===== config.mk =====
export PLATFORM = ihp-sg13g2
export DESIGN_NAME = adder_seq_ctrl
export DESIGN_NICKNAME = d
export VERILOG_FILES = /design/src/rtl/adder_seq_ctrl.sv
export SDC_FILE = /design/constraint.sdc
export NUM_CORES = 1
export LEC_CHECK = 0
export BUFFER_PORTS_ARGS = -buffer_cell sg13g2_buf_1
export CORE_MARGIN = 20
export CORE_UTILIZATION = 49
export DETAILED_ROUTE_END_ITERATION = 12
export PLACE_DENSITY = 0.78
export SLEW_MARGIN = 15
export SYNTH_ARGS = -nofsm -noshare
export SYNTH_HDL_FRONTEND = slang
export SYNTH_SLANG_ARGS = --single-unit

===== constraint.sdc =====
create_clock -name clk -period 0.9 [get_ports clk]
set_input_delay 0.09 -clock clk [delete_from_list [all_inputs] [get_ports clk]]
set_output_delay 0.09 -clock clk [all_outputs]
set_load 0.01 [all_outputs]

===== src/rtl/adder_seq_ctrl.sv =====
// rtl/adder_seq_ctrl.sv - byte-serial multi-precision add/sub sequencer for one external 8-bit adder
// Optional feature macro: ADDSEQ_ABORT_EN (adds abort input and result shadow copy)
module adder_seq_ctrl #(
  parameter int NBYTES = 4
) (
  input  logic                  clk,
  input  logic                  rst,
  input  logic                  start,
  input  logic                  op_sub,
  input  logic [8*NBYTES-1:0]   a_in,
  input  logic [8*NBYTES-1:0]   b_in,
`ifdef ADDSEQ_ABORT_EN
  input  logic                  abort,
`endif
  output logic                  busy,
  output logic                  done,
  output logic [8*NBYTES-1:0]   result,
  output logic                  cout,
  output logic                  overflow,
  output logic [7:0]            add_a,
  output logic [7:0]            add_b,
  output logic                  add_cin,
  input  logic [7:0]            add_sum,
  input  logic                  add_cout
);
  localparam int W  = 8 * NBYTES;
  localparam int IW = $clog2(NBYTES);

  typedef enum logic [1:0] {IDLE, RUN, DONE} state_t;

  state_t          state, state_nxt;
  logic [W-1:0]    a_reg, b_reg;
  logic            sub_reg;
  logic [IW-1:0]   idx;
  logic            carry;
  logic            last;
  logic            eff_b_msb;

`ifdef ADDSEQ_ABORT_EN
  logic [W-1:0]    shadow_result;
  logic            shadow_cout;
  logic            shadow_overflow;
`endif

  assign last      = (idx == IW'(NBYTES - 1));
  assign eff_b_msb = b_reg[W-1] ^ sub_reg;

  always_ff @(posedge clk) begin
    if (rst) state <= IDLE;
    else     state <= state_nxt;
  end

  always_comb begin
    state_nxt = state;
    busy      = 1'b0;
    done      = 1'b0;
    add_a     = 8'd0;
    add_b     = 8'd0;
    add_cin   = 1'b0;
    case (state)
      IDLE: begin
        if (start) state_nxt = RUN;
      end
      RUN: begin
        busy    = 1'b1;
        add_a   = a_reg[{idx, 3'b000} +: 8];
        add_b   = b_reg[{idx, 3'b000} +: 8] ^ {8{sub_reg}};
        add_cin = carry;
`ifdef ADDSEQ_ABORT_EN
        if (abort)     state_nxt = IDLE;
        else if (last) state_nxt = DONE;
`else
        if (last) state_nxt = DONE;
`endif
      end
      DONE: begin
        busy      = 1'b1;
        done      = 1'b1;
        state_nxt = IDLE;
      end
      default: state_nxt = IDLE;
    endcase
  end

  // Carry chain: the seed carry of op_sub supplies the +1 of two's-complement subtraction.
  always_ff @(posedge clk) begin
    if (rst) begin
      a_reg    <= '0;
      b_reg    <= '0;
      sub_reg  <= 1'b0;
      idx      <= '0;
      carry    <= 1'b0;
      result   <= '0;
      cout     <= 1'b0;
      overflow <= 1'b0;
`ifdef ADDSEQ_ABORT_EN
      shadow_result   <= '0;
      shadow_cout     <= 1'b0;
      shadow_overflow <= 1'b0;
`endif
    end else begin
      case (state)
        IDLE: begin
          if (start) begin
            a_reg   <= a_in;
            b_reg   <= b_in;
            sub_reg <= op_sub;
            idx     <= '0;
            carry   <= op_sub;
`ifdef ADDSEQ_ABORT_EN
            shadow_result   <= result;
            shadow_cout     <= cout;
            shadow_overflow <= overflow;
`endif
          end
        end
        RUN: begin
`ifdef ADDSEQ_ABORT_EN
          if (abort) begin
            result   <= shadow_result;
            cout     <= shadow_cout;
            overflow <= shadow_overflow;
          end else
`endif
          begin
            result[{idx, 3'b000} +: 8] <= add_sum;
            carry                      <= add_cout;
            if (last) begin
              cout     <= add_cout;
              overflow <= (a_reg[W-1] == eff_b_msb) && (add_sum[7] != a_reg[W-1]);
            end else begin
              idx <= idx + 1'b1;
            end
          end
        end
        default: ;
      endcase
    end
  end
endmodule


== Word-level counts from Yosys, hierarchy flattened ==
Cells that the tools add are included.

* Reduce and logical (&&, ||, !) cells: 9
* Add/subtract/negate cells: 2
* Bitwise logic cells: 2
* Eq/ne operators: 8
* Shift operators: 4
* Multiplexer cells: 14

{| class="wikitable"
|+ Operators by type and width
! operator !! number
|-
| $shiftx 32x6->8 || 2
|-
| $bwmux 32 || 1
|-
| $shift 8x7->32 const A || 1
|-
| $shiftx 8x7->32 || 1
|-
| $mux 8 || 2
|-
| $mux 2 || 4
|-
| $pmux 2 s2 || 2
|-
| $reduce_and 2->1 || 4
|-
| $xor 8x8->8 || 1
|-
| $neg 5->7 || 1
|-
| $ne 2x2->1 const B || 3
|-
| $eq 2x2->1 const B || 2
|-
| $mux 1 || 4
|-
| $reduce_and 3->1 || 1
|-
| $add 2x1->2 const B || 1
|-
| $eq 2x1->1 const B || 1
|-
| $logic_not 2->1 || 1
|-
| $pmux 1 s2 || 1
|-
| $reduce_bool 2->1 || 1
|-
| $reduce_or 2->1 || 1
|-
| $eq 1x1->1 || 1
|-
| $logic_and 1x1->1 || 1
|-
| $ne 1x1->1 || 1
|-
| $xor 1x1->1 || 1
|}

* Word-level logic and storage cells: 48
* Register bits: 104
* Output and inout port bits: 53
* Input port bits: 77

== Longest topological paths before layout ==
Gate-level depths: netlist of the first run.

* Depth after elaboration: 3
* Depth in mapped cells: 8
* Depth with buffers taken out: 4

== Least setup slack after synthesis of the first run ==
No wires, ideal clock.

* Kind: reg-to-reg
* From: reg state[1]
* To: reg result[15]
* Buffers on the path: 2
* Cell stages (with the launch flop): 7
* Arrival time: 786 ps
* Setup time: 126 ps
* Period minus slack after synthesis: 912 ps
* Data required time: 774 ps
* Slack: -12 ps
* Cells stage by stage: dfrbpq_1 -> nand2b_2 -> buf_4 -> nor3_2 -> buf_8 -> nand2b_1 -> a21oi_1

* Cells in the longest elaborated chain, start to end: 1

{| class="wikitable"
|+ RTL lines
! element !! line !! source
|-
| start: declaration || 31 || <nowiki>state_t state, state_nxt;</nowiki>
|-
| start signal: assignment || 50 || <nowiki>else state <= state_nxt;</nowiki>
|-
| $eq 2x1->1 || 102 || <nowiki>case (state)</nowiki>
|-
| end signal: indexed assignment || 126 || <nowiki>result[{idx, 3'b000} +: 8] <= add_sum;</nowiki>
|-
| end: declaration || 17 || <nowiki>output logic [8*NBYTES-1:0] result,</nowiki>
|}

No other way between the ends.
A chain may end at the register's enable or synchronous reset.

== Final worst setup path of the first run ==
* From: reg idx[0]
* To: out add_b[6]

* Cells in the longest elaborated chain, start to end: 3

{| class="wikitable"
|+ RTL lines
! element !! line !! source
|-
| start: declaration || 34 || <nowiki>logic [IW-1:0] idx;</nowiki>
|-
| start signal: assignment || 132 || <nowiki>idx <= idx + 1'b1;</nowiki>
|-
| $shiftx 32x6->8 || 67 || <nowiki>add_b = b_reg[{idx, 3'b000} +: 8] ^ {8{sub_reg}};</nowiki>
|-
| $xor 8x8->8 || 67 ||
|-
| $mux 8 || 60 || <nowiki>case (state)</nowiki>
|-
| end: declaration || 21 || <nowiki>output logic [7:0] add_b,</nowiki>
|}

No other way between the ends.

==> results of run 1 <==
cell type report:
type	count	area, µm²	share of cell area
Sequential cell	104	5102	0.3420
Multi-Input combinational cell	366	4474	0.2999
Timing Repair Buffer	304	4126	0.2765
Tie cell	104	754.8	0.05059
Clock buffer	17	391.9	0.02627
Clock inverter	8	43.55	0.002919
Inverter	5	27.22	0.001824
power groups by stage:
stage	Sequential [mW]	Combinational (mW)	Clock (mW)
finish	6.63	1.80	2.60
global route	6.63	1.88	2.76
CTS	6.59	1.46	2.54
detailed placement	6.65	0.907	0
global placement	6.64	0.877	0
floorplan	6.63	0.583	0
worst paths after layout:
path,slack (ns),startpoint,cells past startpoint,to
hold / removal,0.02,add_sum[0],3,result[24]$_SDFFE_PP0P_
setup / recovery,-0.40,idx[0]$_SDFFE_PP0P_,4,add_b[6]
setup reg to reg,-0.32,state[0]$_SDFFE_PP0P_,10,b_reg[6]$_SDFFE_PP0P_
hold reg to reg,0.30,result[18]$_SDFFE_PP0P_,2,result[18]$_SDFFE_PP0P_
placed cells by master (no fill, tap or decap), types with 2 or more instances in the layout:
master         instances
dfrbpq_2               4
buf_16                17
nor2b_2                2
inv_1                 13
nand3_1                3
mux2_1                 8
dlygate4sd3_1         72
buf_1                147
nor2_1                 5
a21oi_1               24
buf_4                  4
a21oi_2               79
nand2_1               59
and2_1                10
tiehi                104
buf_2                 32
dfrbpq_1             100
or2_1                  2
nor3_2                 4
nand2b_1               8
buf_8                 49
nor2_2                 5
nand2_2              134
mux4_1                16
worst reg2reg max path, delay by kind of cell, from the launching register on:
kind	cells	stage delay (ns)
buf+inv	6	0.55
compound gates	1	0.08
simple gates	3	0.27
flops	1	0.20
layer usage:
metal / routed length [µm] / vias to the layer above / global-route usage / share of wire
Metal5: 16 / - / 0 / 0.00049
Metal3: 12030 / 440 / 0.1481 / 0.37
Metal4: 3949 / 8 / 0.008648 / 0.12
Metal1: - / 2502 / - / -
Metal2: 16380 / 2807 / 0.3333 / 0.51
cell families after synthesis:
group | synth area share
flops | 0.5564
compound gates | 0.1042
xor+xnor | 0.001585
simple gates | 0.1969
buf+inv | 0.05766
other cells | 0.0007926
mux | 0.08243
timing repair:
action / in CTS / in global routing
setup buffers: 15 / 12
hold buffers: 72 / 0
pin swaps: 73 / 59
endpoints found under the setup margin: 113 / 123
hold endpoints to repair: 86 / 0
gates cloned: 0 / 0
resized for setup: 203 / 123
stage by stage:
stage	worst slack, ns	hold slack [ns]	instance area, µm²	instances
5_1_grt	-0.4758	0.009904	14920	908
3_5_place_dp	-0.09992	0.2584	11240	788
2_1_floorplan	-0.01235	0.1889	9910	621
6_report	-0.3979	0.01885	14920	908
4_1_cts	-0.3743	0.01588	14210	900
3_3_place_gp	-0.06445	0.2566	11240	788
==> run_results.csv, run 1 <==
group,metric,value,unit
status,status,"complete, but fails checks",
status,violations,"fanout limit, setup timing",
power_and_ir_drop,vdd_drop_max,0.01421,V
power_and_ir_drop,swShare,0.1984,
power_and_ir_drop,seq_power_share,0.601,
sta,max_slew_margin,0.8915,
setup_path,critPathKind,"reg -> out",
logic_synthesis,syn_area,9157,µm²
die,initial_core_util,0.5077,
routing,vias,5757,
setup_path,crit_fanout,8,
logic_synthesis,synth-seq-cells,104,
sta,finalHoldViolCount,0,
sta,fanout_violations,1,
clock_tree,clkLatencyLatePin,0.35,ns
logic_synthesis,synth_most_common_cell,"nand2_1",
logic_synthesis,yosys.area.top_type_share,0.5564,
worst_hold_path,hold_path.class,"in -> reg",
cells_and_area,final_util,0.8273,
logic_synthesis,synth-seq-area-share,0.5564,
setup_path,critical_path_required,0.81,ns
power_and_ir_drop,power.density,739.3,nW/µm²
global_routing,gr-usage-all-layers,0.1164,
global_routing,grt_pass1_vias,5263,
routing,ant_nets,0,
cells_and_area,synthToLayoutAreaGrowth,62.93,%
die,die_width,176.7,µm
logic_synthesis,netlist_instances,518,
placed_design,place_hpwl,16470,µm
sta,finClkSkew,0.003851,ns
logic_synthesis,synth.avg_cell_area,17.68,µm²
logic_synthesis,synthTopCellsByArea,"dfrbpq_1 (56%), nand2_1 (15%), a21oi_1 (10%), mux4_1 (6.7%), buf_8 (2.3%)",
power_and_ir_drop,clockPowerShare,0.236,
sta,tns,-29.99,ns
clock_tree,cts_tree,"done",
routing,dr.pass1.iters,5,
sta,worst-slew-pin-transition,0.2721,ns
clock_tree,cts_root_buf,"buf_4",
die,num_tap_cells,0,
sta,final.min_clock_period,1.298,ns
clock_tree,clk_pin_slew_worst_paths,0.04,ns
setup_path,start_kind,"flop",
die,io_pins,130,
setup_path,cp.buffers_inverters,2,
setup_path,crit_chain,"buf_16 > mux4_1 > mux2_1 > buf_2",
power_and_ir_drop,p_int,8.841,mW
global_routing,grt_pass1_wl,40020,µm
logic_synthesis,yosysTopAreaCell,"dfrbpq_1",
setup_path,slowest_stage,"dfrbpq_2",
clock_tree,cts.sink_count,104,
logic_synthesis,synth.top_cells.by_count,"nand2_1 (192), dfrbpq_1 (104), a21oi_1 (103)",
power_and_ir_drop,switching_power,2.189,mW
die,design.die.area,31220,µm²
cells_and_area,fillCellCount,530,
sta,setup_viol,122,
global_routing,grt_max_degree,17,
logic_synthesis,synth_cell_types,24,
routing,routedWlPerCell,35.65,µm
placed_design,io_buffer_count,129,
sta,rsz0062_at_grt,"yes",
die,coreArea,18040,µm²
placed_design,gp_congestion,0.5555,
sta,slew_viol_final,0,
setup_path,cpPeakStageDelay,0.24,ns
cells_and_area,nNetsFinal,979,
routing,totalWireLength,32370,µm
clock_tree,htreeDepth,4,
sta,fin_ws,-0.3979,ns
power_and_ir_drop,power,11.03,mW
clock_tree,cts_buffers,17,
flow_run,drv_cap,0,
die,rows,35,
logic_synthesis,ys.flop_type,"dfrbpq_1",
die,die_h,176.7,µm
power_and_ir_drop,power.leakage,361.8,nW
logic_synthesis,yosys_warnings,1,
global_routing,antenna_found_initial,0,
setup_path,crit_arrival,1.21,ns
routing,drc,0,
routing,drt-initial-drc-count,598,
clock_tree,cts_buffer_depth,2,
sta,period_share,1.442,
power_and_ir_drop,combPwrFrac,0.163,
global_routing,gr-total-overflow,0,
cells_and_area,n_antenna_cell,0,
cells_and_area,layout-drive-gt1-share,0.3656,
sta,fmax,0.7705,GHz
setup_path,critPathTopFamily,"multiplexers",
setup_path,cp-end-kind,"output pin",
routing,viasPerCell,6.340,
No activity file was read; power rests on OpenSTA's default activity.
==> inputs of run 2 (changes only) <==
SKIP_CTS_REPAIR_TIMING = 1   (was unset)
==> run 2 against run 1 <==
Against the previous run:
- the run still ends with fanout limit, setup timing unresolved
- clock skew about the same
- count of clock-buffer cells in the layout unchanged
- final cell count down 0.99%
- sequential power about the same
- global-route usage down 3.0 points
- clock power down 2%
- combinational power down 15%
- largest power group unchanged
- critical endpoint unchanged
- core utilization down 4.2 points
==> run_results.csv, run 2 (synthesis gave the netlist of run 1 again) <==
group,metric,value,unit
status,status,"complete, but fails checks",
status,violations,"fanout limit, setup timing",
setup_path,crit_arrival,1.20,ns
routing,viasPerCell,5.789,
routing,wl_metal4,1817,µm
clock_tree,clkLatencyLatePin,0.34,ns
clock_tree,htreeDepth,4,
global_routing,grt_pass1_vias,4489,
die,num_tap_cells,0,
sta,finalHoldViolCount,0,
routing,routedWlPerCell,29.55,µm
cells_and_area,nNetsFinal,970,
clock_tree,clk_pin_slew_worst_paths,0.04,ns
sta,finClkSkew,0.004319,ns
die,design.die.area,31220,µm²
sta,final.min_clock_period,1.290,ns
clock_tree,cts_tree,"done",
clock_tree,cts.sink_count,104,
placed_design,io_buffer_count,129,
die,initial_core_util,0.5077,
setup_path,critical_path_required,0.81,ns
sta,slew_viol_final,0,
cells_and_area,synthToLayoutAreaGrowth,54.61,%
sta,fin_ws,-0.3899,ns
routing,dr.pass1.iters,5,
sta,tns,-10.64,ns
placed_design,place_hpwl,16470,µm
cells_and_area,finalInstanceArea,14160,µm²
sta,worst-slew-pin-transition,0.2577,ns
die,rows,35,
routing,drt-initial-drc-count,356,
clock_tree,cts_buffers,17,
global_routing,gr-usage-all-layers,0.08619,
global_routing,grt_pass1_wl,30270,µm
cells_and_area,layout-drive-gt1-share,0.2625,
routing,drc,0,
setup_path,cp-end-kind,"output pin",
cells_and_area,fin_cells,899,
sta,period_share,1.433,
cells_and_area,final_cell_mix,"buf_1 (151), nand2_1 (122), tiehi (104), dfrbpq_1 (100), dlygate4sd3_1 (72)",
global_routing,gr-total-overflow,0,
clock_tree,cts_root_buf,"buf_4",
power_and_ir_drop,vdd_drop_max,0.01162,V
sta,setup_viol,110,
sta,max_slew_margin,0.8972,
clock_tree,cts_buffer_depth,2,
power_and_ir_drop,power.density,754.3,nW/µm²
placed_design,dpl_cell_area,11240,µm²
routing,totalWireLength,26570,µm
worst_hold_path,hold_path.class,"in -> reg",
setup_path,crit_fanout,4,
die,coreArea,18040,µm²
placed_design,gp_congestion,0.5555,
routing,route.metal3.wl,10260,µm
placed_design,dp.cells,788,
global_routing,grt_max_degree,17,
cells_and_area,final_util,0.7850,
setup_path,start_kind,"flop",
die,io_pins,130,
cells_and_area,n_antenna_cell,0,
flow_run,drv_cap,0,
global_routing,antenna_found_initial,0,
cells_and_area,final_common_cell,"buf_1",
routing,vias,5204,
power_and_ir_drop,power,10.68,mW
routing,ant_nets,0,
sta,fanout_violations,1,
power_and_ir_drop,power.leakage,375.2,nW
die,die_width,176.7,µm
setup_path,critPathKind,"reg -> out",
sta,rsz0062_at_grt,"yes",
sta,fmax,0.7753,GHz
routing,wirelength_metal2,14460,µm
die,die_h,176.7,µm
run 2: per-layer routing:
layer	up-vias	GRT usage	share of wire
Metal4	5	0.001466	0.068
Metal1	2465	-	-
Metal3	247	0.1291	0.39
Metal2	2487	0.2262	0.54
Metal5	-	0	0.0011
run 2: worst paths after layout:
| kind | depth (start not counted) | slack (ns) | startpoint | endpoint |
|---|---|---|---|---|
| setup reg to reg | 6 | -0.19 | state[1]$_SDFFE_PP0P_ | result[14]$_SDFFE_PP0P_ |
| hold reg to reg | 2 | 0.29 | result[18]$_SDFFE_PP0P_ | result[18]$_SDFFE_PP0P_ |
| setup / recovery | 5 | -0.39 | state[1]$_SDFFE_PP0P_ | add_b[6] |
| hold / removal | 3 | 0.01 | add_sum[0] | result[24]$_SDFFE_PP0P_ |
run 2: cell type report:
| cell class | count | area, µm² |
|---|---|---|
| inverter | 5 | 27.22 |
| sequential | 104 | 5102 |
| timing repair buffer | 295 | 3701 |
| clock buffer | 17 | 391.9 |
| tie | 104 | 754.8 |
| multi-input combinational | 366 | 4137 |
| clock inverter | 8 | 43.55 |
| fill | 652 | 3877 |
run 2: worst max-delay path, stage by stage (launching register included):
cell and delay [ns]:
dfrbpq_2 0.20, nand2b_2 0.14, nor2_1 0.15, buf_2 0.15, mux2_1 0.12, buf_2 0.09
run 2: per-stage QoR:
stage	hold slack, ns	setup slack (ns)
after CTS	-0.1036	-0.4652
final	0.01282	-0.3899
after floorplan	0.1889	-0.01235
after global placement	0.2566	-0.06445
after detailed placement	0.2584	-0.09992
after global routing	0.01896	-0.4648
run 2: power breakdown:
group	switching (mW)	internal, mW
Combinational	0.695	0.832
Clock	1.18	1.37
Sequential	0.0951	6.50
Total	1.97	8.71
==> inputs of run 3 (changes only) <==
==> constraint.sdc (replaced) <==
create_clock -name clk -period 0.9 [get_ports clk]
set_input_delay 0.135 -clock clk [delete_from_list [all_inputs] [get_ports clk]]
set_output_delay 0.135 -clock clk [all_outputs]
set_load 0.01 [all_outputs]
==> run 3 against run 2 <==
Against the previous run:
- the flow still finishes with violations (fanout limit, setup timing)
- clock skew increased by 0.0020 ns
- sequential share of layout area increased by 0.19 points
- total power about the same
- count of clock-buffer cells in the layout unchanged
- worst hold slack improved by 0.021 ns
- combinational power about the same
- register-to-register slack about the same
- maximum frequency decreased by 4.4%
- critical path depth decreased by 1
- non-clock buffer count decreased by 10
- setup slack got worse by 0.059 ns
==> run_results.csv, run 3 (synthesis gave the netlist of run 1 again) <==
group,metric,value,unit
die,die_width,176.7,µm
power_and_ir_drop,power.leakage,381.9,nW
setup_path,critPathKind,"reg -> out",
sta,fin_ws,-0.4493,ns
sta,worst-slew-pin-transition,0.2540,ns
global_routing,antenna_found_initial,0,
sta,fmax,0.7411,GHz
setup_path,crit_arrival,1.21,ns
setup_path,start_kind,"flop",
placed_design,gp_congestion,0.5515,
sta,setup_viol,120,
routing,routedWlPerCell,30.16,µm
cells_and_area,layout-drive-gt1-share,0.2700,
placed_design,place_hpwl,15850,µm
clock_tree,clk_pin_slew_worst_paths,0.04,ns
global_routing,grt_pass1_wl,30100,µm
sta,final.min_clock_period,1.349,ns
cells_and_area,final_cell_mix,"buf_1 (145), nand2_1 (119), tiehi (104), dfrbpq_1 (101), nand2_2 (74)",
sta,hold-worst-slack,0.03371,ns
setup_path,critical_path_required,0.76,ns
cells_and_area,nNetsFinal,960,
die,rows,35,
routing,ant_nets,0,
clock_tree,cts_root_buf,"buf_4",
power_and_ir_drop,power.density,758.6,nW/µm²
clock_tree,cts.sink_count,104,
die,initial_core_util,0.5077,
power_and_ir_drop,power,10.68,mW
die,num_tap_cells,0,
die,die_h,176.7,µm
clock_tree,cts_buffers,17,
routing,totalWireLength,26810,µm
sta,fanout_violations,1,
routing,drt-initial-drc-count,334,
worst_hold_path,hold_path.class,"in -> reg",
die,coreArea,18040,µm²
setup_path,regToRegSetupSlack,-0.18,ns
sta,finClkSkew,0.006274,ns
routing,viasPerCell,5.841,
clock_tree,cts_tree,"done",
sta,finalHoldViolCount,0,
power_and_ir_drop,vdd_drop_max,0.01876,V
cells_and_area,synthToLayoutAreaGrowth,53.73,%
global_routing,grt_max_degree,17,
clock_tree,cts_buffer_depth,2,
setup_path,crit_fanout,8,
status,violations,"fanout limit, setup timing",
global_routing,gr-usage-all-layers,0.08422,
flow_run,drv_cap,0,
placed_design,io_buffer_count,129,
global_routing,gr-total-overflow,0,
setup_path,cp-end-kind,"output pin",
cells_and_area,final_common_cell,"buf_1",
cells_and_area,n_antenna_cell,0,
sta,slew_viol_final,0,
routing,drc,0,
status,status,"complete, but fails checks",
clock_tree,clkLatencyLatePin,0.34,ns
routing,vias,5193,
clock_tree,htreeDepth,4,
routing,dr.pass1.iters,5,
die,design.die.area,31220,µm²
sta,max_slew_margin,0.8987,
sta,rsz0062_at_grt,"yes",
sta,period_share,1.499,
global_routing,grt_pass1_vias,4486,
die,io_pins,130,
==> run 3: cell count changes in the layout (fill, tap and decap cells not counted), sizes merged <==
cell,delta
dlygate4sd3,-6
buf,-4
==> run 3: per-stage QoR <==
| step | area (µm²) | setup slack [ns] | TNS, ns | util | cells |
|---|---|---|---|---|---|
| 6_report | 14080 | -0.4493 | -15.37 | 0.7806 | 889 |
| 3_3_place_gp | 11260 | -0.06262 | -1.910 | 0.6241 | 780 |
| 5_1_grt | 14080 | -0.5075 | -20.68 | 0.7806 | 889 |
| 2_1_floorplan | 9925 | -0.01239 | -0.01239 | - | 621 |
| 4_1_cts | 11690 | -0.4447 | -13.31 | 0.6483 | 805 |
| 3_5_place_dp | 11260 | -0.1026 | -5.387 | 0.6241 | 780 |
==> run 3: area by class of cell <==
| cell class | count | area (µm²) |
|---|---|---|
| repair buffers | 285 | 3611 |
| fillers | 655 | 3957 |
| clock inverters | 8 | 43.55 |
| clock buffers | 17 | 391.9 |
| tie cells | 104 | 754.8 |
| inverters | 5 | 27.22 |
| multi-input cells | 366 | 4150 |
| flip-flops and latches | 104 | 5100 |
==> run 3: worst max-delay path, cell delays in order, from the launching register on <==
cell and delay (ns):
dfrbpq_2 0.23, buf_16 0.11, mux4_1 0.24, mux2_1 0.18, buf_2 0.11
==> run 3: layer usage <==
layer,global-route usage,wire (µm)
Metal2,0.2203,14150
Metal3,0.1277,10140
Metal4,0,2516
Metal5,0,0
==> run 3: where the power goes <==
part / total (mW) / internal (mW) / switching [mW]
Sequential: 6.60 / 6.50 / 0.0956
Clock: 2.56 / 1.37 / 1.19
Combinational: 1.52 / 0.822 / 0.697
Total: 10.7 / 8.70 / 1.98
==> run 3: worst paths after layout <==
kind	startpoint	to	depth (start not counted)
worst max-delay path	idx[0]$_SDFFE_PP0P_	add_b[3]	4
worst min-delay path	add_sum[0]	result[24]$_SDFFE_PP0P_	3
worst max register to register	state[0]$_SDFFE_PP0P_	result[12]$_SDFFE_PP0P_	7
worst min register to register	result[31]$_SDFFE_PP0P_	result[31]$_SDFFE_PP0P_	2
